Note: the PDK is modified. The flow below ran on IHP SG13G2 with a modified .lib file, in which the cells' delays, pin capacitances and power were randomly rescaled. The results are therefore not those of the original IHP SG13G2. The other PDK files (.lef, .gds, wire RC) are unchanged.

<file path="config.mk">
export PLATFORM = ihp-sg13g2
export DESIGN_NAME = revaluate_chi_serializer
export DESIGN_NICKNAME = d
export VERILOG_FILES = /design/src/rtl/revaluate_pkg.sv /design/src/rtl/revaluate_chi_row.sv /design/src/rtl/revaluate_chi_serializer.sv
export SDC_FILE = /design/constraint.sdc
export NUM_CORES = 1
export LEC_CHECK = 0
export BUFFER_PORTS_ARGS = -buffer_cell sg13g2_buf_2
export CAP_MARGIN = 20
export CORE_ASPECT_RATIO = 2
export CORE_MARGIN = 20
export CORE_UTILIZATION = 65
export CTS_BUF_LIST = sg13g2_buf_4
export DETAILED_ROUTE_END_ITERATION = 12
export GPL_ROUTABILITY_DRIVEN = 0
export LIB_FILES = /design/modified/sg13g2_stdcell_typ_1p20V_25C.lib
export PLACE_DENSITY = 0.85
export SYNTH_ARGS = -nofsm -noshare
export SYNTH_HDL_FRONTEND = slang
export SYNTH_HIERARCHICAL = 1
export SYNTH_SLANG_ARGS = --single-unit
</file>
<file path="constraint.sdc">
create_clock -name clk -period 3.6 [get_ports clk]
set_input_delay 0.54 -clock clk [delete_from_list [all_inputs] [get_ports clk]]
set_output_delay 0.54 -clock clk [all_outputs]
set_load 0.005 [all_outputs]
</file>
<file path="src/rtl/revaluate_pkg.sv">
// Shared definitions for the revaluate chi serializer slice.
// Contents: state geometry (row / slice / lane sizes), counter widths and
// the serializer FSM state type.
package revaluate_pkg;

  localparam int unsigned ROW_W       = 5;
  localparam int unsigned SLICE_W     = ROW_W * ROW_W;
  localparam int unsigned N_SLICES    = 64;

  // Bit-within-slice counters cover 0..24.
  localparam int unsigned CNT_W       = 5;
  // Slice counters must be able to hold 64, the end-of-frame value.
  localparam int unsigned SLICE_CNT_W = 7;

  typedef enum logic [1:0] {
    S_IDLE,
    S_FILL,
    S_STREAM,
    S_DONE
  } state_t;

endpackage

</file>
<file path="src/rtl/revaluate_chi_row.sv">
// Combinational chi for one bit of a 5-bit row.
// Ports:
//   row - the five bits a[0..4, y] of one row
//   x   - column index 0..4
//   chi - a[x] ^ (~a[(x+1)%5] & a[(x+2)%5])
module revaluate_chi_row
  import revaluate_pkg::*;
(
  input  logic [ROW_W-1:0] row,
  input  logic [2:0]       x,
  output logic             chi
);

  // Doubling the row turns the mod-5 neighbour lookup into a plain offset.
  logic [2*ROW_W-1:0] row2;
  logic [3:0]         xi;

  assign row2 = {row, row};
  assign xi   = {1'b0, x};
  assign chi  = row2[xi] ^ (~row2[xi + 4'd1] & row2[xi + 4'd2]);

endmodule

</file>
<file path="src/rtl/revaluate_chi_serializer.sv">
// Bit-serial chi stage: accepts the 1600-bit state one bit per beat
// (64 slices of 25 bits, slice-major, bit i = 5*y + x), applies chi per
// row and streams the result with the writer's framing strobes.
// Ports:
//   clk, rst       - clock, synchronous active-low reset
//   start          - one-cycle pulse starting a frame (honoured in IDLE only)
//   in_valid/in_bit/in_ready - serial input handshake
//   pin/en         - registered serial chi bit and its valid
//   co_c25         - with en on bit 24 of every slice
//   co_c64         - with en for every bit of slice 63
//   busy           - frame in progress
//   done           - one-cycle pulse the cycle after the last output bit
module revaluate_chi_serializer
  import revaluate_pkg::*;
(
  input  logic clk,
  input  logic rst,
  input  logic start,
  input  logic in_valid,
  input  logic in_bit,
  output logic in_ready,
  output logic pin,
  output logic en,
  output logic co_c25,
  output logic co_c64,
  output logic busy,
  output logic done
);

  state_t state, state_nxt;

  // Ping-pong slice buffers; fill_sel is written, emit_sel is streamed.
  logic [SLICE_W-1:0]     slice_buf [2];
  logic [1:0]             full;
  logic                   fill_sel, emit_sel;
  logic [CNT_W-1:0]       in_cnt, out_cnt;
  logic [SLICE_CNT_W-1:0] in_slice, out_slice;

  logic accept, emit, in_last, out_last, frame_last, running, chi_bit;
  logic [SLICE_W-1:0] emit_buf;
  logic [ROW_W-1:0]   row;
  logic [2:0]         x_idx, y_idx;

  assign running    = (state == S_FILL) || (state == S_STREAM);
  // DONE still counts as busy: the last output bit is on the port then.
  assign busy       = (state != S_IDLE);
  assign in_ready   = running && (in_slice < SLICE_CNT_W'(N_SLICES)) && !full[fill_sel];
  assign accept     = in_valid && in_ready;
  assign in_last    = (in_cnt == CNT_W'(SLICE_W - 1));

  assign emit       = (state == S_STREAM) && full[emit_sel];
  assign out_last   = (out_cnt == CNT_W'(SLICE_W - 1));
  assign frame_last = (out_slice == SLICE_CNT_W'(N_SLICES - 1));

  assign emit_buf   = slice_buf[emit_sel];
  assign x_idx      = 3'(out_cnt % CNT_W'(ROW_W));
  assign y_idx      = 3'(out_cnt / CNT_W'(ROW_W));

  always_comb begin
    row = '0;
    for (int unsigned r = 0; r < ROW_W; r++) begin
      if (y_idx == 3'(r)) row = emit_buf[r*ROW_W +: ROW_W];
    end
  end

  revaluate_chi_row u_chi_row (
    .row (row),
    .x   (x_idx),
    .chi (chi_bit)
  );

  always_ff @(posedge clk) begin
    if (!rst) state <= S_IDLE;
    else      state <= state_nxt;
  end

  always_comb begin
    state_nxt = state;
    unique case (state)
      S_IDLE:   if (start) state_nxt = S_FILL;
      S_FILL:   if (accept && in_last) state_nxt = S_STREAM;
      S_STREAM: if (emit && out_last && frame_last) state_nxt = S_DONE;
      S_DONE:   state_nxt = S_IDLE;
      default:  state_nxt = S_IDLE;
    endcase
  end

  always_ff @(posedge clk) begin
    if (!rst) begin
      slice_buf[0] <= '0;
      slice_buf[1] <= '0;
      full         <= '0;
      fill_sel     <= 1'b0;
      emit_sel     <= 1'b0;
      in_cnt       <= '0;
      out_cnt      <= '0;
      in_slice     <= '0;
      out_slice    <= '0;
      pin          <= 1'b0;
      en           <= 1'b0;
      co_c25       <= 1'b0;
      co_c64       <= 1'b0;
      done         <= 1'b0;
    end else begin
      if ((state == S_IDLE) && start) begin
        full      <= '0;
        fill_sel  <= 1'b0;
        emit_sel  <= 1'b0;
        in_cnt    <= '0;
        out_cnt   <= '0;
        in_slice  <= '0;
        out_slice <= '0;
      end

      // Fill and emit never target the same buffer in one cycle (one needs
      // it empty, the other full), so both flag updates can land together.
      if (accept) begin
        slice_buf[fill_sel][in_cnt] <= in_bit;
        if (in_last) begin
          full[fill_sel] <= 1'b1;
          fill_sel       <= !fill_sel;
          in_cnt         <= '0;
          in_slice       <= in_slice + 1'b1;
        end else begin
          in_cnt <= in_cnt + 1'b1;
        end
      end

      if (emit) begin
        if (out_last) begin
          full[emit_sel] <= 1'b0;
          emit_sel       <= !emit_sel;
          out_cnt        <= '0;
          out_slice      <= out_slice + 1'b1;
        end else begin
          out_cnt <= out_cnt + 1'b1;
        end
      end

      pin    <= emit && chi_bit;
      en     <= emit;
      co_c25 <= emit && out_last;
      co_c64 <= emit && frame_last;
      // Registered so the pulse trails the last en by one cycle.
      done   <= (state == S_DONE);
    end
  end

endmodule
</file>
<file path="ihp-sg13g2_excerpts/config.mk">
# Some lines of ihp-sg13g2/config.mk
# A value set with ?= is a default, which the design's own settings replace.
export DONT_USE_CELLS += \
sg13g2_lgcp_1 \
sg13g2_sighold \
sg13g2_slgcp_1 \
sg13g2_dfrbp_2
export MIN_ROUTING_LAYER    ?= Metal2
export MAX_ROUTING_LAYER    ?= Metal5
</file>
<file path="ihp-sg13g2_excerpts/tech.lef">
# Some lines of ihp-sg13g2/lef/sg13g2_tech.lef
LAYER Metal2
  TYPE ROUTING ;
  DIRECTION VERTICAL ;
  PITCH 0.48 ;
  WIDTH 0.20 ;
END Metal2
LAYER Metal3
  TYPE ROUTING ;
  DIRECTION HORIZONTAL ;
  PITCH 0.42 ;
  WIDTH 0.20 ;
END Metal3
LAYER Metal4
  TYPE ROUTING ;
  DIRECTION VERTICAL ;
  PITCH 0.48 ;
  WIDTH 0.20 ;
END Metal4
LAYER Metal5
  TYPE ROUTING ;
  DIRECTION HORIZONTAL ;
  PITCH 0.42 ;
  WIDTH 0.20 ;
END Metal5
# Some lines of ihp-sg13g2/lef/sg13g2_stdcell.lef
SITE CoreSite
  CLASS CORE ;
  SIZE 0.48 BY 3.78 ;
END CoreSite
</file>
<file path="ihp-sg13g2_excerpts/setRC.tcl">
# Some lines of ihp-sg13g2/setRC.tcl
# Resistance in kohm and capacitance in pF, per um of wire. Final timing uses extracted values instead.
set_layer_rc -layer Metal2 -resistance 2.53519E-03 -capacitance 1.69121E-04
set_layer_rc -layer Metal3 -resistance 1.54329E-03 -capacitance 1.82832E-04
set_layer_rc -layer Metal4 -resistance 6.31424E-04 -capacitance 1.66454E-04
set_layer_rc -layer Metal5 -resistance 6.84051E-04 -capacitance 8.57431E-05
set_wire_rc -signal -resistance 2.07259E-03 -capacitance 1.73072E-04
set_wire_rc -clock -resistance 2.48603E-03 -capacitance 1.44812E-04
</file>
<file path="ihp-sg13g2_excerpts/modified/cells.lib">
/* Modified .lib (not the original IHP SG13G2 values) */
/* Excerpt of the modified library that the flow read. It holds, for a selection of cell families,
   the type with the most instances after synthesis of the first run. Some cells of the worst setup
   path after synthesis of the first run are included. Some of that path's arcs have their delay
   table, with only the index points near the path's slews and loads. The other tables are samples,
   cut to their first index points. Everything else is left out. */
/* /design/modified/sg13g2_stdcell_typ_1p20V_25C.lib (modified) */
library (sg13g2_stdcell_typ_1p20V_25C) {
  delay_model : table_lookup;
  capacitive_load_unit (1,pf);
  leakage_power_unit : "1pW";
  time_unit : "1ns";
  voltage_unit : "1V";
  nom_voltage : 1.2;
  power_lut_template (POWER_7x7ds1) {
    variable_1 : input_transition_time;
    variable_2 : total_output_net_capacitance;
  }
  lu_table_template (TIMING_DELAY_7x7ds1) {
    variable_1 : input_net_transition;
    variable_2 : total_output_net_capacitance;
  }
  power_lut_template (passive_POWER_7x1ds1) {
    variable_1 : input_transition_time;
  }
  cell (sg13g2_a21oi_1) {
    area : 9.072;
    cell_leakage_power : 54.949;
    pin (Y) {
      direction : "output";
      function : "!((A1*A2)+B1)";
      timing () {
        related_pin : "A2";
        timing_sense : negative_unate;
        timing_type : combinational;
        cell_fall (TIMING_DELAY_7x7ds1) {
          index_1 ("0.0186, 0.0966");
          index_2 ("0.001, 0.0234, 0.039");
          values ( \
            "0.0638405, 0.201835, 0.295289", \
            "0.105887, 0.256351, 0.350581" \
          );
        }
      }
    }
    pin (A1) {
      direction : "input";
      capacitance : 0.00283308;
      rise_capacitance : 0.00280676;
      fall_capacitance : 0.0028594;
    }
    pin (A2) {
      direction : "input";
      capacitance : 0.00286652;
      rise_capacitance : 0.00291007;
      fall_capacitance : 0.00282297;
    }
    pin (B1) {
      direction : "input";
      capacitance : 0.00270559;
      rise_capacitance : 0.00277187;
      fall_capacitance : 0.00263932;
    }
  }
  cell (sg13g2_and2_1) {
    area : 9.072;
    cell_leakage_power : 88.0704;
    pin (X) {
      direction : "output";
      function : "(A*B)";
      timing () {
        related_pin : "A";
        timing_sense : positive_unate;
        timing_type : combinational;
        cell_rise (TIMING_DELAY_7x7ds1) {
          index_1 ("0.0186, 0.0966");
          index_2 ("0.001, 0.0234");
          values ( \
            "0.0928165, 0.189115", \
            "0.137882, 0.235543" \
          );
        }
      }
      internal_power () {
        related_pin : "B";
        rise_power (POWER_7x7ds1) {
          index_1 ("0.0186, 0.0966, 0.174");
          index_2 ("0.001, 0.0234, 0.039");
          values ( \
            "0.0108069, 0.0113635, 0.0113668", \
            "0.010466, 0.0109643, 0.0110975", \
            "0.0104039, 0.0108192, 0.0108673" \
          );
        }
      }
    }
    pin (A) {
      direction : "input";
      capacitance : 0.00264426;
      rise_capacitance : 0.00264614;
      fall_capacitance : 0.00264237;
    }
    pin (B) {
      direction : "input";
      capacitance : 0.00263756;
      rise_capacitance : 0.00269308;
      fall_capacitance : 0.00258205;
    }
  }
  cell (sg13g2_buf_1) {
    area : 7.2576;
    cell_leakage_power : 77.2219;
    pin (X) {
      direction : "output";
      function : "A";
    }
    pin (A) {
      direction : "input";
      capacitance : 0.00219549;
      rise_capacitance : 0.00222395;
      fall_capacitance : 0.00216703;
    }
  }
  cell (sg13g2_buf_16) {
    area : 45.36;
    pin (X) {
      direction : "output";
      function : "A";
      timing () {
        related_pin : "A";
        timing_sense : positive_unate;
        timing_type : combinational;
        cell_rise (TIMING_DELAY_7x7ds1) {
          index_1 ("0.174, 0.3294");
          index_2 ("0.001, 0.3744");
          values ( \
            "0.123927, 0.204968", \
            "0.161209, 0.24672" \
          );
        }
      }
    }
    pin (A) {
      direction : "input";
      capacitance : 0.0165384;
      rise_capacitance : 0.0168157;
      fall_capacitance : 0.0162611;
    }
  }
  cell (sg13g2_dfrbpq_1) {
    area : 48.9888;
    cell_leakage_power : 428.833;
    pin (Q) {
      direction : "output";
      function : "IQ";
      timing () {
        related_pin : "CLK";
        timing_sense : non_unate;
        timing_type : rising_edge;
        cell_fall (TIMING_DELAY_7x7ds1) {
          index_1 ("0.0186, 0.0966");
          index_2 ("0.001, 0.0234");
          values ( \
            "0.121885, 0.165203", \
            "0.151596, 0.195014" \
          );
        }
      }
    }
    pin (CLK) {
      direction : "input";
      capacitance : 0.00210496;
      rise_capacitance : 0.00225671;
      fall_capacitance : 0.00192791;
      internal_power () {
        rise_power (passive_POWER_7x1ds1) {
          index_1 ("0.0186, 0.0966");
          values ( \
            "0.00872697, 0.0084218" \
          );
        }
      }
    }
    pin (D) {
      direction : "input";
      capacitance : 0.00107891;
      rise_capacitance : 0.00107124;
      fall_capacitance : 0.00108659;
    }
    pin (RESET_B) {
      direction : "input";
      capacitance : 0.00386586;
      rise_capacitance : 0.00387341;
      fall_capacitance : 0.00385957;
    }
    ff (IQ,IQN) {
      clear : "RESET_B'";
      clocked_on : "CLK";
      next_state : "D";
    }
  }
  cell (sg13g2_inv_1) {
    area : 5.4432;
    cell_leakage_power : 23.9412;
    pin (Y) {
      direction : "output";
      function : "!(A)";
      timing () {
        related_pin : "A";
        timing_sense : negative_unate;
        timing_type : combinational;
        cell_rise (TIMING_DELAY_7x7ds1) {
          index_1 ("0.0186, 0.0966, 0.174");
          index_2 ("0.001, 0.0234, 0.039");
          values ( \
            "0.0187139, 0.0772562, 0.116605", \
            "0.0362484, 0.115915, 0.156831", \
            "0.045008, 0.146537, 0.192226" \
          );
        }
      }
    }
    pin (A) {
      direction : "input";
      capacitance : 0.00240866;
      rise_capacitance : 0.00245213;
      fall_capacitance : 0.0023652;
    }
  }
  cell (sg13g2_mux2_1) {
    area : 18.144;
    cell_leakage_power : 162.584;
    pin (X) {
      direction : "output";
      function : "(!S*A0)+(S*A1)";
      internal_power () {
        related_pin : "S";
        rise_power (POWER_7x7ds1) {
          index_1 ("0.0186, 0.0966, 0.174");
          index_2 ("0.001, 0.0234, 0.039");
          values ( \
            "0.0107106, 0.0111597, 0.0111921", \
            "0.0106028, 0.0110291, 0.0110981", \
            "0.010566, 0.0109088, 0.0109815" \
          );
        }
      }
    }
    pin (A0) {
      direction : "input";
      capacitance : 0.00219663;
      rise_capacitance : 0.00223018;
      fall_capacitance : 0.00216308;
    }
    pin (A1) {
      direction : "input";
      capacitance : 0.00227884;
      rise_capacitance : 0.00231225;
      fall_capacitance : 0.00224543;
    }
    pin (S) {
      direction : "input";
      capacitance : 0.00398974;
      rise_capacitance : 0.00402631;
      fall_capacitance : 0.00395318;
    }
  }
  cell (sg13g2_mux4_1) {
    area : 38.1024;
    pin (X) {
      direction : "output";
      function : "(A0*(!S0*!S1))+(A1*(S0*!S1))+(A2*(!S0*S1))+(A3*(S0*S1))";
      timing () {
        related_pin : "A0";
        timing_sense : positive_unate;
        timing_type : combinational;
        cell_fall (TIMING_DELAY_7x7ds1) {
          index_1 ("0.0186, 0.0966");
          index_2 ("0.001, 0.0234");
          values ( \
            "0.212942, 0.318131", \
            "0.255357, 0.361059" \
          );
        }
      }
    }
    pin (A0) {
      direction : "input";
      capacitance : 0.0021981;
      rise_capacitance : 0.00223245;
      fall_capacitance : 0.00216375;
    }
    pin (A1) {
      direction : "input";
      capacitance : 0.00218019;
      rise_capacitance : 0.00221243;
      fall_capacitance : 0.00214796;
    }
    pin (A2) {
      direction : "input";
      capacitance : 0.00219703;
      rise_capacitance : 0.00223001;
      fall_capacitance : 0.00216405;
    }
    pin (A3) {
      direction : "input";
      capacitance : 0.00224582;
      rise_capacitance : 0.00227788;
      fall_capacitance : 0.00221375;
    }
    pin (S0) {
      direction : "input";
      capacitance : 0.00651654;
      rise_capacitance : 0.00776622;
      fall_capacitance : 0.00526685;
    }
    pin (S1) {
      direction : "input";
      capacitance : 0.00396426;
      rise_capacitance : 0.00400791;
      fall_capacitance : 0.00392061;
    }
  }
  cell (sg13g2_nand2_1) {
    area : 7.2576;
    cell_leakage_power : 40.6228;
    pin (Y) {
      direction : "output";
      function : "!(A*B)";
      timing () {
        related_pin : "A";
        timing_sense : negative_unate;
        timing_type : combinational;
        cell_rise (TIMING_DELAY_7x7ds1) {
          index_1 ("0.0186, 0.0966");
          index_2 ("0.001, 0.0234, 0.039");
          values ( \
            "0.0206734, 0.0790429, 0.118387", \
            "0.0397721, 0.117857, 0.158605" \
          );
        }
      }
    }
    pin (A) {
      direction : "input";
      capacitance : 0.00239532;
      rise_capacitance : 0.00242994;
      fall_capacitance : 0.0023607;
    }
    pin (B) {
      direction : "input";
      capacitance : 0.00247184;
      rise_capacitance : 0.0025697;
      fall_capacitance : 0.00237397;
    }
  }
  cell (sg13g2_nor2_1) {
    area : 7.2576;
    cell_leakage_power : 42.291;
    pin (Y) {
      direction : "output";
      function : "!(A+B)";
      timing () {
        related_pin : "B";
        timing_sense : negative_unate;
        timing_type : combinational;
        cell_rise (TIMING_DELAY_7x7ds1) {
          index_1 ("0.0186, 0.0966, 0.174");
          index_2 ("0.001, 0.0234");
          values ( \
            "0.0496212, 0.235038", \
            "0.0816456, 0.284463", \
            "0.0989439, 0.331029" \
          );
        }
      }
    }
    pin (A) {
      direction : "input";
      capacitance : 0.00252376;
      rise_capacitance : 0.00250011;
      fall_capacitance : 0.00254742;
    }
    pin (B) {
      direction : "input";
      capacitance : 0.00242282;
      rise_capacitance : 0.002484;
      fall_capacitance : 0.00236163;
    }
  }
  cell (sg13g2_o21ai_1) {
    area : 9.072;
    cell_leakage_power : 58.2544;
    pin (Y) {
      direction : "output";
      function : "!((A1+A2)*B1)";
      timing () {
        related_pin : "A2";
        timing_sense : negative_unate;
        timing_type : combinational;
        cell_rise (TIMING_DELAY_7x7ds1) {
          index_1 ("0.0186, 0.0966");
          index_2 ("0.001, 0.0234");
          values ( \
            "0.0690109, 0.25531", \
            "0.103719, 0.297351" \
          );
        }
      }
    }
    pin (A1) {
      direction : "input";
      capacitance : 0.00246123;
      rise_capacitance : 0.00252885;
      fall_capacitance : 0.00239361;
    }
    pin (A2) {
      direction : "input";
      capacitance : 0.00243864;
      rise_capacitance : 0.0025751;
      fall_capacitance : 0.00230217;
    }
    pin (B1) {
      direction : "input";
      capacitance : 0.00234303;
      rise_capacitance : 0.00240872;
      fall_capacitance : 0.00227734;
    }
  }
  cell (sg13g2_or2_1) {
    area : 9.072;
    cell_leakage_power : 70.0859;
    pin (X) {
      direction : "output";
      function : "(A+B)";
      timing () {
        related_pin : "A";
        timing_sense : positive_unate;
        timing_type : combinational;
        cell_rise (TIMING_DELAY_7x7ds1) {
          index_1 ("0.0186, 0.0966, 0.174");
          index_2 ("0.001, 0.0234, 0.039");
          values ( \
            "0.0434024, 0.0942026, 0.127646", \
            "0.0720184, 0.123222, 0.156706", \
            "0.0904727, 0.142345, 0.175798" \
          );
        }
      }
    }
    pin (A) {
      direction : "input";
      capacitance : 0.00232062;
      rise_capacitance : 0.00231174;
      fall_capacitance : 0.0023295;
    }
    pin (B) {
      direction : "input";
      capacitance : 0.00215929;
      rise_capacitance : 0.00220802;
      fall_capacitance : 0.00211055;
    }
  }
  cell (sg13g2_tiehi) {
    area : 7.2576;
    cell_leakage_power : 41.8076;
    pin (L_HI) {
      direction : "output";
      function : "1";
    }
  }
  cell (sg13g2_xnor2_1) {
    area : 14.5152;
    cell_leakage_power : 122.703;
    pin (Y) {
      direction : "output";
      function : "!(A^B)";
      timing () {
        related_pin : "B";
        timing_sense : non_unate;
        timing_type : combinational;
        cell_rise (TIMING_DELAY_7x7ds1) {
          index_1 ("0.0186, 0.0966");
          index_2 ("0.001, 0.0234");
          values ( \
            "0.042426, 0.162189", \
            "0.0678952, 0.194601" \
          );
        }
      }
    }
    pin (A) {
      direction : "input";
      capacitance : 0.00404769;
      rise_capacitance : 0.00407159;
      fall_capacitance : 0.00402379;
    }
    pin (B) {
      direction : "input";
      capacitance : 0.00366358;
      rise_capacitance : 0.00367892;
      fall_capacitance : 0.00364825;
    }
  }
}
</file>
# results with the modified .lib
### Use of the excerpt's cells after synthesis of the first run

Instances and area:

| cell | count | area of all instances (µm²) |
|---|---|---|
| dfrbpq_1 | 86 | 4213.0 |
| mux2_1 | 76 | 1378.9 |
| nand2_1 | 65 | 471.7 |
| and2_1 | 59 | 535.2 |
| nor2_1 | 48 | 348.4 |
| buf_1 | 34 | 246.8 |
| a21oi_1 | 27 | 244.9 |
| o21ai_1 | 21 | 190.5 |
| inv_1 | 14 | 76.2 |
| xnor2_1 | 6 | 87.1 |
| or2_1 | 6 | 54.4 |
| buf_16 | 1 | 45.4 |
| mux4_1 | 1 | 38.1 |
| tiehi | 1 | 7.3 |
| other types (24) | 141 | 1578.4 |
| all cells | 586 | 9516.4 |

### Cell delays on the worst setup path before layout of the first run

No wires, ideal clock.

| start of the path | value |
|---|---|
| path kind | reg2reg |
| launch clock arrival | 0.0000 ns |

Arcs:

| cell | timing arc | transitions | slew at the input (ns) | output load (pF) | cell delay (ns) |
|---|---|---|---|---|---|
| dfrbpq_1 | CLK -> Q | rise -> fall | 0.0000 | 0.0022 | 0.1171 |
| buf_1 | A -> X | fall -> fall | 0.0141 | 0.0208 | 0.1046 |
| nor2_1 | B -> Y | fall -> rise | 0.0759 | 0.0081 | 0.1359 |
| a21o_1 | A2 -> X | rise -> rise | 0.1305 | 0.0029 | 0.1966 |
| a21oi_1 | A2 -> Y | rise -> fall | 0.0443 | 0.0023 | 0.0860 |
| o21ai_1 | A2 -> Y | fall -> rise | 0.0766 | 0.0208 | 0.2646 |
| buf_16 | A -> X | rise -> rise | 0.2816 | 0.0290 | 0.1560 |
| mux2_1 | S -> X | rise -> fall | 0.0354 | 0.0022 | 0.1985 |
| mux4_1 | A0 -> X | fall -> fall | 0.0460 | 0.0036 | 0.2403 |
| xnor2_1 | B -> Y | fall -> rise | 0.0610 | 0.0026 | 0.0653 |
| and2_1 | A -> X | rise -> rise | 0.0570 | 0.0011 | 0.1153 |

| at the end point | value |
|---|---|
| arrival time | 1.6802 ns |
| required time | 3.5061 ns |
| slack | 1.8259 ns |

# results with the modified .lib
==> results of run 1 <==
## power by group through the flow
stage | Combinational, mW | Sequential, mW | Clock, mW
global route | 0.0597 | 1.02 | 0.471
finish | 0.0528 | 1.02 | 0.431
global placement | 0.0492 | 1.03 | 0
floorplan | 0.0370 | 1.03 | 0
detailed placement | 0.0506 | 1.03 | 0
CTS | 0.0508 | 1.02 | 0.436
## per-stage QoR
stage	cells	instance area (µm²)	total power [mW]
after floorplan	671	10100	1.07
after global placement	678	10100	1.08
after detailed placement	678	10100	1.09
after CTS	705	10400	1.51
after global routing	705	10400	1.55
final	705	10400	1.50
## cell type report
class                           instances  area (µm²)
Clock inverter                         10        54.4
Sequential cell                        86        4210
Clock buffer                           17         247
Timing Repair Buffer                   53         405
Inverter                               15        83.5
Multi-Input combinational cell        438        4780
Tie cell                               86         624
Fill cell                             681        3720
## path summary, 6_finish.rpt
path | from | end | slack (ps) | depth (start not counted)
setup reg to reg | out_cnt[3] | pin | 1470 | 10
setup / recovery | out_cnt[3] | pin | 1470 | 10
hold / removal | in_slice[4] | in_slice[4] | 260 | 2
hold reg to reg | in_slice[4] | in_slice[4] | 260 | 2
## cell families after synthesis
| family | Yosys count | share of synthesized area |
|---|---|---|
| compound gates | 61 | 0.0637 |
| flops | 86 | 0.443 |
| buf+inv | 61 | 0.0541 |
| xor+xnor | 8 | 0.0122 |
| other cells | 1 | 0.000763 |
| mux | 78 | 0.151 |
| simple gates | 291 | 0.276 |
## worst max-delay path, delay by kind of cell, from the launching register on
kind                   cells  cell delay (ps)
flip-flops                 1              170
AND/OR/NAND/NOR            3              420
XOR/XNOR                   1               70
AO/OA/AOI/OAI              2              520
buffers and inverters      2              340
multiplexers               2              500
## registers in the layout (all words and copies together), names as in the netlist, 2 cells and up, named ones only
signal / flops
state: 2
in_cnt: 5
full: 2
slice_buf: 50
out_cnt: 5
in_slice: 7
out_slice: 7
## layout by cell type (no fill, tap or decap), types with 2 or more instances in the layout
master,instances
xnor2_1,6
inv_1,24
nand3b_1,6
nor2_2,3
and3_1,4
nor2_1,48
nand3_1,30
nor4_1,4
nand4_1,9
and2_1,59
nor2b_1,15
buf_4,17
o21ai_1,21
and4_1,2
nand2_1,65
nor3_1,11
a21oi_1,27
buf_1,42
a221oi_1,7
or3_1,2
mux2_1,76
tiehi,86
a21o_1,2
nor4_2,7
buf_2,11
a22oi_1,4
dfrbpq_1,86
or2_1,6
nand2b_1,17
xor2_1,2
## per-layer routing
metal   vias to the layer above  share of wire
Metal1                     2205              -
Metal2                     1949           0.56
Metal3                      224           0.32
Metal4                        5           0.11
Metal5                        -         0.0023
==> impl_metrics.sql, run 1 <==
INSERT INTO impl_metrics (metric_group, metric, value, unit) VALUES
('synth', 'yosys-top-cells-count', 'dfrbpq_1, mux2_1, nand2_1, and2_1, nor2_1', ''),
('cells_and_area', 'num-nets-final', '702', ''),
('drt', 'via_count', '4383', ''),
('power_and_ir_drop', 'seq_power_share', '0.679', ''),
('clocking', 'cts.path.max_buffers', '2', ''),
('critical_path', 'criticalPathCategory', 'reg -> reg', ''),
('drt', 'antenna_left', '0', ''),
('clocking', 'numClockSinks', '86', ''),
('global_route', 'gr-max-usage-layer', 'Metal2', ''),
('timing', 'fin_crit', '2130', 'ps'),
('floorplan', 'initial_utilization', '0.673', ''),
('timing', 'fmaxAchievable', '470', 'MHz'),
('floorplan', 'rows', '44', ''),
('clocking', 'postCtsHoldBufs', '0', ''),
('global_route', 'metal2_usage', '0.273', ''),
('critical_path', 'worst_path_largest_cell_delay', '270', 'ps'),
('critical_path', 'worst_path_fanout_max', '8', ''),
('power_and_ir_drop', 'intPower', '1.27', 'mW'),
('timing', 'max_fanout_violation_count', '1', ''),
('drt', 'wl_per_cell', '24.3', 'µm'),
('timing', 'clock-skew-final', '15.4', 'ps'),
('critical_path', 'worst_ep_required_time', '3810', 'ps'),
('critical_path', 'worstPathCellList', 'buf_1 > buf_1 > nor2_1 > a21o_1 > a221oi_1 > nand3_1 > mux2_2 > mux4_1 > xnor2_1 > and2_1', ''),
('timing', 'period_share', '0.591', ''),
('critical_path', 'startpoint_type', 'flop', ''),
('floorplan', 'die_x', '126', 'µm'),
('power_and_ir_drop', 'switching_power', '0.233', 'mW'),
('clocking', 'post-cts-setup-buffers', '0', ''),
('run_status', 'failed_checks', 'fanout limit', ''),
('run_status', 'run_status', 'finished, violations left', ''),
('floorplan', 'core_area', '14100', 'µm²'),
('flow_run', 'drv.max_cap_violation_count', '0', ''),
('synth', 'synth_area', '9520', 'µm²'),
('clocking', 'root_buffer', 'buf_4', ''),
('synth', 'syn_avg_cell_area', '16.2', 'µm²'),
('worst_hold_path', 'hold_path.class', 'reg -> reg', ''),
('place', 'dp_slack', '1560', 'ps'),
('global_route', 'groute.layer.metal4.usage', '0.0179', ''),
('drt', 'firstDrtPassIters', '5', ''),
('synth', 'synth_ff_type', 'dfrbpq_1', ''),
('drt', 'drt-vias-per-instance', '6.22', ''),
('clocking', 'cts.htree.levels', '4', ''),
('drt', 'detail_route.wirelength.metal2', '9660', 'µm'),
('floorplan', 'tap_cells', '0', ''),
('drt', 'wl_metal4', '1940', 'µm'),
('synth', 'synth_cells', '586', ''),
('timing', 'finalSetupViolCount', '0', ''),
('cells_and_area', 'flow.area_growth_from_synthesis', '9.36', '%'),
('critical_path', 'worst_path_max_delay_cell', 'a221oi_1', ''),
('place', 'hpwlAfterDp', '13600', 'µm'),
('place', 'port-buffer-count', '11', ''),
('cells_and_area', 'final_core_utilization', '0.737', ''),
('critical_path', 'crit_top_cell', 'buf_1', ''),
('floorplan', 'die_height', '211', 'µm'),
('power_and_ir_drop', 'switching_share', '0.155', ''),
('floorplan', 'floorplan.die_area', '26500', 'µm²'),
('power_and_ir_drop', 'combinationalPowerShare', '0.035', ''),
('global_route', 'track_usage', '0.0924', ''),
('synth', 'post-synth-top-area-fraction', '0.443', ''),
('global_route', 'total_congestion_overflow_after_global_routing', '0', ''),
('synth', 'yosysUniqueCellTypes', '38', ''),
('timing', 'fin_ws', '1470', 'ps'),
('drt', 'drc_errors', '0', ''),
('power_and_ir_drop', 'vdd_drop_max', '1.52', 'mV'),
('drt', 'dr_wl_metal3', '5480', 'µm'),
('power_and_ir_drop', 'power.leakage', '191', 'nW'),
('global_route', 'largest_net_degree_at_the_start_of_global_routing', '17', ''),
('synth', 'synth_warnings', '4', ''),
('cells_and_area', 'fraction_of_final_layout_cells_with_drive_strength_greater_than_1', '0.0596', ''),
('power_and_ir_drop', 'clkPwrFrac', '0.286', ''),
('timing', 'max_slew.worst_pin.slew', '666', 'ps');
No activity file was read; power rests on OpenSTA's default activity.
==> run 2: changes to the inputs <==
CORE_UTILIZATION = 64   (was 65)
PLACE_DENSITY = 0.84   (was 0.85)
clock period = 2.1 ns   (was 3.6 ns; I/O delays follow)
# results with the modified .lib
==> impl_metrics.sql, run 2 (synthesis gave the netlist of run 1 again) <==
INSERT INTO impl_metrics (metric_group, metric, value, unit) VALUES
('drt', 'drt-vias-per-instance', '6.17', ''),
('timing', 'fmaxAchievable', '516', 'MHz'),
('timing', 'max_slew.worst_pin.slew', '520', 'ps'),
('global_route', 'largest_net_degree_at_the_start_of_global_routing', '17', ''),
('critical_path', 'critical_path.reg2reg.endpoint', 'pin', ''),
('place', 'port-buffer-count', '11', ''),
('critical_path', 'startpoint_type', 'flop', ''),
('cells_and_area', 'largest_register', 'slice_buf', ''),
('critical_path', 'worst_path_fanout_max', '8', ''),
('cells_and_area', 'flip_flop_count_of_the_largest_register_after_layout', '50', ''),
('timing', 'report.final.hold_viol_count', '0', ''),
('critical_path', 'worstPathCellList', 'buf_1 > nor2b_1 > a21o_1 > a21oi_1 > o21ai_1 > buf_1 > a21oi_1 > mux4_1 > xnor2_1 > and2_1', ''),
('clocking', 'numClockSinks', '86', ''),
('place', 'hpwlAfterDp', '14000', 'µm'),
('drt', 'drc_errors', '0', ''),
('cells_and_area', 'reg.largest.list', 'slice_buf (50), in_slice (7), out_slice (7)', ''),
('timing', 'worst_slew_margin_rel', '0.792', ''),
('drt', 'antenna_left', '0', ''),
('timing', 'finalSetupViolCount', '0', ''),
('critical_path', 'worst_path_max_delay_cell', 'mux4_1', ''),
('critical_path', 'critPathLaunch', 'out_cnt[2]', ''),
('floorplan', 'die_height', '212', 'µm'),
('place', 'dpl_cell_area', '10100', 'µm²'),
('clocking', 'root_buffer', 'buf_4', ''),
('critical_path', 'worst_r2r_startpoint', 'out_cnt[2]', ''),
('clocking', 'post-cts-setup-buffers', '0', ''),
('clocking', 'clk_pin_slew', '50', 'ps'),
('drt', 'wirelength', '17400', 'µm'),
('timing', 'setup_total_negative_slack', '0', 'ps'),
('place', 'dp_cells', '680', ''),
('place', 'dp_slack', '157', 'ps'),
('floorplan', 'floorplan.die_area', '26800', 'µm²'),
('critical_path', 'worst_ep_arrival_time', '2150', 'ps'),
('cells_and_area', 'insertedDiodeCount', '0', ''),
('flow_run', 'drv.max_cap_violation_count', '0', ''),
('cells_and_area', 'non_filler_cells_final', '707', ''),
('global_route', 'via_count_of_the_first_global_routing_pass', '4096', ''),
('cells_and_area', 'layout.cell_area.non_filler', '10400', 'µm²'),
('clocking', 'cts.path.max_buffers', '2', ''),
('critical_path', 'rr_worst_depth', '10', ''),
('cells_and_area', 'final-seq-area', '4210', 'µm²'),
('global_route', 'total_congestion_overflow_after_global_routing', '0', ''),
('clocking', 'post_cts_resize_count', '0', ''),
('power_and_ir_drop', 'power_density', '247', 'nW/µm²'),
('clocking', 'cts_tree', 'built', ''),
('run_status', 'run_status', 'finished, violations left', ''),
('run_status', 'failed_checks', 'fanout limit', ''),
('cells_and_area', 'num-nets-final', '704', ''),
('global_route', 'track_usage', '0.0941', ''),
('drt', 'wl_metal4', '2110', 'µm'),
('critical_path', 'timing.reg2reg.setup_slack', '160', 'ps'),
('timing', 'fin_ws', '162', 'ps'),
('timing', 'max_fanout_violation_count', '1', ''),
('floorplan', 'die_x', '126', 'µm'),
('global_route', 'number_of_antenna_violations_at_the_first_check_in_global_routing', '0', ''),
('clocking', 'cts.htree.levels', '4', ''),
('clocking', 'postCtsHoldBufs', '0', ''),
('cells_and_area', 'multi_input_area', '4790', 'µm²'),
('drt', 'via_count', '4359', ''),
('timing', 'slew_viols_final', '0', ''),
('timing', 'period_share', '0.923', ''),
('critical_path', 'setup.worst_path.end_class', 'flop', ''),
('cells_and_area', 'final_cell_mix', 'dfrbpq_1, tiehi, mux2_1', ''),
('cells_and_area', 'number_of_fill_cells', '689', ''),
('cells_and_area', 'flow.area_growth_from_synthesis', '9.61', '%'),
('floorplan', 'initial_utilization', '0.666', ''),
('floorplan', 'io_pins', '12', ''),
('timing', 'clock-skew-final', '8.43', 'ps'),
('drt', 'dr_wl_metal3', '5470', 'µm'),
('drt', 'firstDrtPassIters', '5', ''),
('power_and_ir_drop', 'power.leakage', '197', 'nW'),
('timing', 'fin_crit', '1940', 'ps'),
('power_and_ir_drop', 'vdd_drop_max', '2.43', 'mV'),
('critical_path', 'worst_setup_path_endpoint', 'pin', ''),
('critical_path', 'worst_path_largest_cell_delay', '280', 'ps'),
('critical_path', 'worst_ep_required_time', '2320', 'ps'),
('global_route', 'grt_first_pass_wirelength', '27500', 'µm'),
('timing', 'rsz0062_at_grt', 'no', ''),
('drt', 'wl_per_cell', '24.6', 'µm'),
('clocking', 'numCtsBuffers', '17', ''),
('drt', 'detail_route.wirelength.metal2', '9830', 'µm'),
('floorplan', 'tap_cells', '0', ''),
('floorplan', 'rows', '44', ''),
('clocking', 'insertion_delay', '310', 'ps'),
('timing', 'whs', '239', 'ps'),
('cells_and_area', 'fraction_of_final_layout_cells_with_drive_strength_greater_than_1', '0.0636', ''),
('worst_hold_path', 'hold_path.class', 'in -> reg', ''),
('critical_path', 'criticalPathCategory', 'reg -> reg', ''),
('drt', 'dr.first_iter.drc_count', '410', ''),
('floorplan', 'core_area', '14300', 'µm²');
[run 2: cell types whose count changed in the layout (fill, tap and decap cells not counted)]
cell / before / now
buf_1: 42 / 43
a21o_2: 0 / 1
a21o_1: 2 / 1
buf_2: 11 / 12
a21oi_1: 27 / 26
a21oi_2: 0 / 1
[run 2: cell type report]
class                   count  share of cell area
multi-input cells         438               0.459
tie cells                  86              0.0598
clock buffers              17              0.0237
clock inverters            10             0.00522
repair buffers             55              0.0404
flip-flops and latches     86               0.404
inverters                  15             0.00800
[run 2: worst min path at each step]
stage	from	cells past startpoint	slack (ps)	to
6_report	rst	3	240	fill_sel
2_1_floorplan	slice_buf[0][24]	2	220	slice_buf[0][24]
3_3_place_gp	slice_buf[1][24]	2	230	slice_buf[1][24]
4_1_cts	rst	3	220	fill_sel
5_1_grt	rst	3	230	fill_sel
3_5_place_dp	slice_buf[1][24]	2	240	slice_buf[1][24]
[run 2: critical path: cells and delay by family (launching register included)]
family                 cells  cell delay, ps
AO/OA/AOI/OAI              4             700
buffers and inverters      2             330
AND/OR/NAND/NOR            2             300
multiplexers               1             280
flip-flops                 1             160
XOR/XNOR                   1              70
[run 2: power breakdown]
part | internal (mW) | switching (mW) | total [mW]
combinational | 0.0271 | 0.0653 | 0.0924
clock | 0.405 | 0.334 | 0.739
sequential | 1.75 | 0.00230 | 1.75
total | 2.18 | 0.402 | 2.58
[run 2: through the flow]
stage	power (mW)	util
5_1_grt	2.67	0.730
3_5_place_dp	1.86	0.708
4_1_cts	2.59	0.729
6_report	2.58	0.730
3_3_place_gp	1.86	0.708
2_1_floorplan	1.84	-
[run 2: per-layer routing]
metal | track usage | share of wire
Metal3 | 0.102 | 0.31
Metal4 | 0.0191 | 0.12
Metal5 | 0 | 0
Metal2 | 0.280 | 0.56
==> run 3: changes to the inputs <==
CORE_UTILIZATION = 62   (was 64)
CTS_BUF_LIST = unset   (was sg13g2_buf_4)
PLACE_DENSITY = 0.82   (was 0.84)
# results with the modified .lib
==> impl_metrics.sql, run 3 (synthesis gave the netlist of run 1 again) <==
INSERT INTO impl_metrics (metric_group, metric, value, unit) VALUES
('run_status', 'run_status', 'finished, violations left', ''),
('run_status', 'failed_checks', 'fanout limit', ''),
('global_route', 'grt_first_pass_wirelength', '27100', 'µm'),
('floorplan', 'die_height', '215', 'µm'),
('clocking', 'numCtsBuffers', '17', ''),
('power_and_ir_drop', 'power_density', '354', 'nW/µm²'),
('drt', 'dr.first_iter.drc_count', '339', ''),
('place', 'dpl_cell_area', '10100', 'µm²'),
('critical_path', 'worst_path_largest_cell_delay', '320', 'ps'),
('global_route', 'track_usage', '0.0904', ''),
('floorplan', 'die_x', '128', 'µm'),
('power_and_ir_drop', 'intPower', '3.36', 'mW'),
('timing', 'finalSetupViolCount', '0', ''),
('critical_path', 'worst_ep_required_time', '2310', 'ps'),
('critical_path', 'worst_r2r_startpoint', 'out_cnt[2]', ''),
('critical_path', 'worst_ep_arrival_time', '2190', 'ps'),
('floorplan', 'core_area', '14900', 'µm²'),
('critical_path', 'critical_path.top_delay_family', 'simple AND/OR/NAND/NOR gates', ''),
('clocking', 'insertion_delay', '310', 'ps'),
('worst_hold_path', 'hold_path_depth', '2', ''),
('place', 'port-buffer-count', '11', ''),
('timing', 'clock-skew-final', '7.97', 'ps'),
('timing', 'fmaxAchievable', '505', 'MHz'),
('floorplan', 'initial_utilization', '0.640', ''),
('flow_run', 'drv.max_cap_violation_count', '0', ''),
('cells_and_area', 'layout.cell_area.non_filler', '11000', 'µm²'),
('power_and_ir_drop', 'combinationalPowerShare', '0.024', ''),
('cells_and_area', 'number_of_fill_cells', '663', ''),
('cells_and_area', 'largest_register', 'slice_buf', ''),
('timing', 'setup_total_negative_slack', '0', 'ps'),
('cells_and_area', 'reg.largest.list', 'slice_buf (50), in_slice (7), out_slice (7)', ''),
('floorplan', 'tap_cells', '0', ''),
('critical_path', 'criticalPathCategory', 'reg -> reg', ''),
('timing', 'max_fanout_violation_count', '1', ''),
('power_and_ir_drop', 'clkPwrFrac', '0.525', ''),
('timing', 'fin_crit', '1980', 'ps'),
('drt', 'wl_per_cell', '23.8', 'µm'),
('drt', 'antenna_left', '0', ''),
('global_route', 'total_congestion_overflow_after_global_routing', '0', ''),
('power_and_ir_drop', 'vdd_drop_max', '3.79', 'mV'),
('place', 'hpwlAfterDp', '13300', 'µm'),
('cells_and_area', 'num-nets-final', '707', ''),
('timing', 'max_slew.worst_pin.slew', '582', 'ps'),
('critical_path', 'critPathBufInv', '2', ''),
('timing', 'report.final.hold_viol_count', '0', ''),
('cells_and_area', 'final-seq-area', '4210', 'µm²'),
('critical_path', 'worstPathCellList', 'buf_1 > nor2b_1 > a22oi_1 > nor2_2 > a221oi_1 > nand3_1 > buf_4 > mux2_1 > mux4_1 > xnor2_1 > and2_1', ''),
('critical_path', 'timing.reg2reg.setup_slack', '120', 'ps'),
('clocking', 'postCtsHoldBufs', '0', ''),
('critical_path', 'rr_worst_depth', '11', ''),
('cells_and_area', 'fraction_of_final_layout_cells_with_drive_strength_greater_than_1', '0.0676', ''),
('power_and_ir_drop', 'power.leakage', '214', 'nW'),
('global_route', 'number_of_antenna_violations_at_the_first_check_in_global_routing', '0', ''),
('timing', 'whs', '250', 'ps'),
('power_and_ir_drop', 'power.total', '3.89', 'mW'),
('worst_hold_path', 'min_from', 'slice_buf[1][9]', ''),
('timing', 'period_share', '0.943', ''),
('drt', 'drc_errors', '0', ''),
('critical_path', 'worst_path_max_delay_cell', 'a221oi_1', ''),
('floorplan', 'rows', '45', ''),
('critical_path', 'worst_path_fanout_max', '8', ''),
('critical_path', 'startpoint_type', 'flop', ''),
('drt', 'firstDrtPassIters', '5', ''),
('drt', 'via_count', '4390', ''),
('power_and_ir_drop', 'switching_share', '0.138', ''),
('timing', 'worst_slew_margin_rel', '0.768', ''),
('worst_hold_path', 'timing.hold.worst_endpoint', 'slice_buf[1][9]', ''),
('critical_path', 'critical_path.reg2reg.endpoint', 'pin', ''),
('clocking', 'cts.path.max_buffers', '2', ''),
('clocking', 'numClockSinks', '86', ''),
('cells_and_area', 'non_filler_cells_final', '710', ''),
('floorplan', 'io_pins', '12', ''),
('clocking', 'clk_pin_slew', '30', 'ps'),
('clocking', 'cts.htree.levels', '4', ''),
('cells_and_area', 'insertedDiodeCount', '0', ''),
('clocking', 'root_buffer', 'buf_8', ''),
('global_route', 'largest_net_degree_at_the_start_of_global_routing', '17', ''),
('cells_and_area', 'final_cell_mix', 'dfrbpq_1, tiehi, mux2_1', ''),
('worst_hold_path', 'hold_path.class', 'reg -> reg', ''),
('global_route', 'via_count_of_the_first_global_routing_pass', '4189', ''),
('floorplan', 'floorplan.die_area', '27500', 'µm²'),
('critical_path', 'setup.worst_path.end_class', 'flop', ''),
('place', 'dp_cells', '679', ''),
('timing', 'slew_viols_final', '0', ''),
('cells_and_area', 'flip_flop_count_of_the_largest_register_after_layout', '50', ''),
('cells_and_area', 'flow.area_growth_from_synthesis', '15.5', '%'),
('drt', 'drt-vias-per-instance', '6.18', ''),
('power_and_ir_drop', 'seq_power_share', '0.451', ''),
('drt', 'wirelength', '16900', 'µm'),
('power_and_ir_drop', 'switching_power', '0.537', 'mW'),
('clocking', 'cts_tree', 'built', ''),
('cells_and_area', 'multi_input_area', '4800', 'µm²');
[run 3: area by class of cell]
cell class,instances,share of cell area
clock buffer,27,0.0748
inverter,15,0.00759
multi-input combinational,438,0.436
sequential,86,0.383
tie,86,0.0568
timing repair buffer,58,0.0414
[run 3: metrics by stage]
| step | setup slack, ps | util |
|---|---|---|
| floorplan | 326 | - |
| global placement | 48.2 | 0.681 |
| detailed placement | -2.55 | 0.681 |
| CTS | 65.4 | 0.736 |
| global route | -23.0 | 0.740 |
| finish | 120 | 0.740 |
[run 3: worst max-delay path by stage]
stage,startpoint,to,cells after the start
floorplan,out_cnt[3],pin,10
global placement,out_cnt[3],pin,12
detailed placement,out_cnt[2],pin,11
CTS,out_cnt[2],pin,11
global route,out_cnt[1],pin,13
finish,out_cnt[2],pin,11
[run 3: routing by layer]
metal | track usage | routed length (µm)
Metal3 | 0.105 | 5590
Metal4 | 0.0166 | 1840
Metal5 | 0 | 5
Metal2 | 0.261 | 9480
[run 3: repair_timing]
| item | CTS | global route |
|---|---|---|
| endpoints found under the hold margin | 0 | 0 |
| pin swaps | 0 | 7 |
| cloned | 0 | 0 |
| setup buffers | 0 | 4 |
| resized for setup | 1 | 3 |
| setup endpoints to repair | 1 | 1 |
[run 3: power by group through the flow]
stage               clock [mW]  sequential, mW  combinational, mW
CTS                       2.07            1.76             0.0880
detailed placement           0            1.77             0.0871
finish                    2.04            1.76             0.0922
global route              2.13            1.76              0.104
floorplan                    0            1.77             0.0634
global placement             0            1.77             0.0851
[run 3: worst reg2reg max path, stage delays in order, from the launching register on]
cell	delay (ps)
dfrbpq_1	140
buf_1	120
nor2b_1	130
a22oi_1	140
nor2_2	160
a221oi_1	330
nand3_1	140
buf_4	120
mux2_1	150
mux4_1	260
xnor2_1	70
and2_1	120
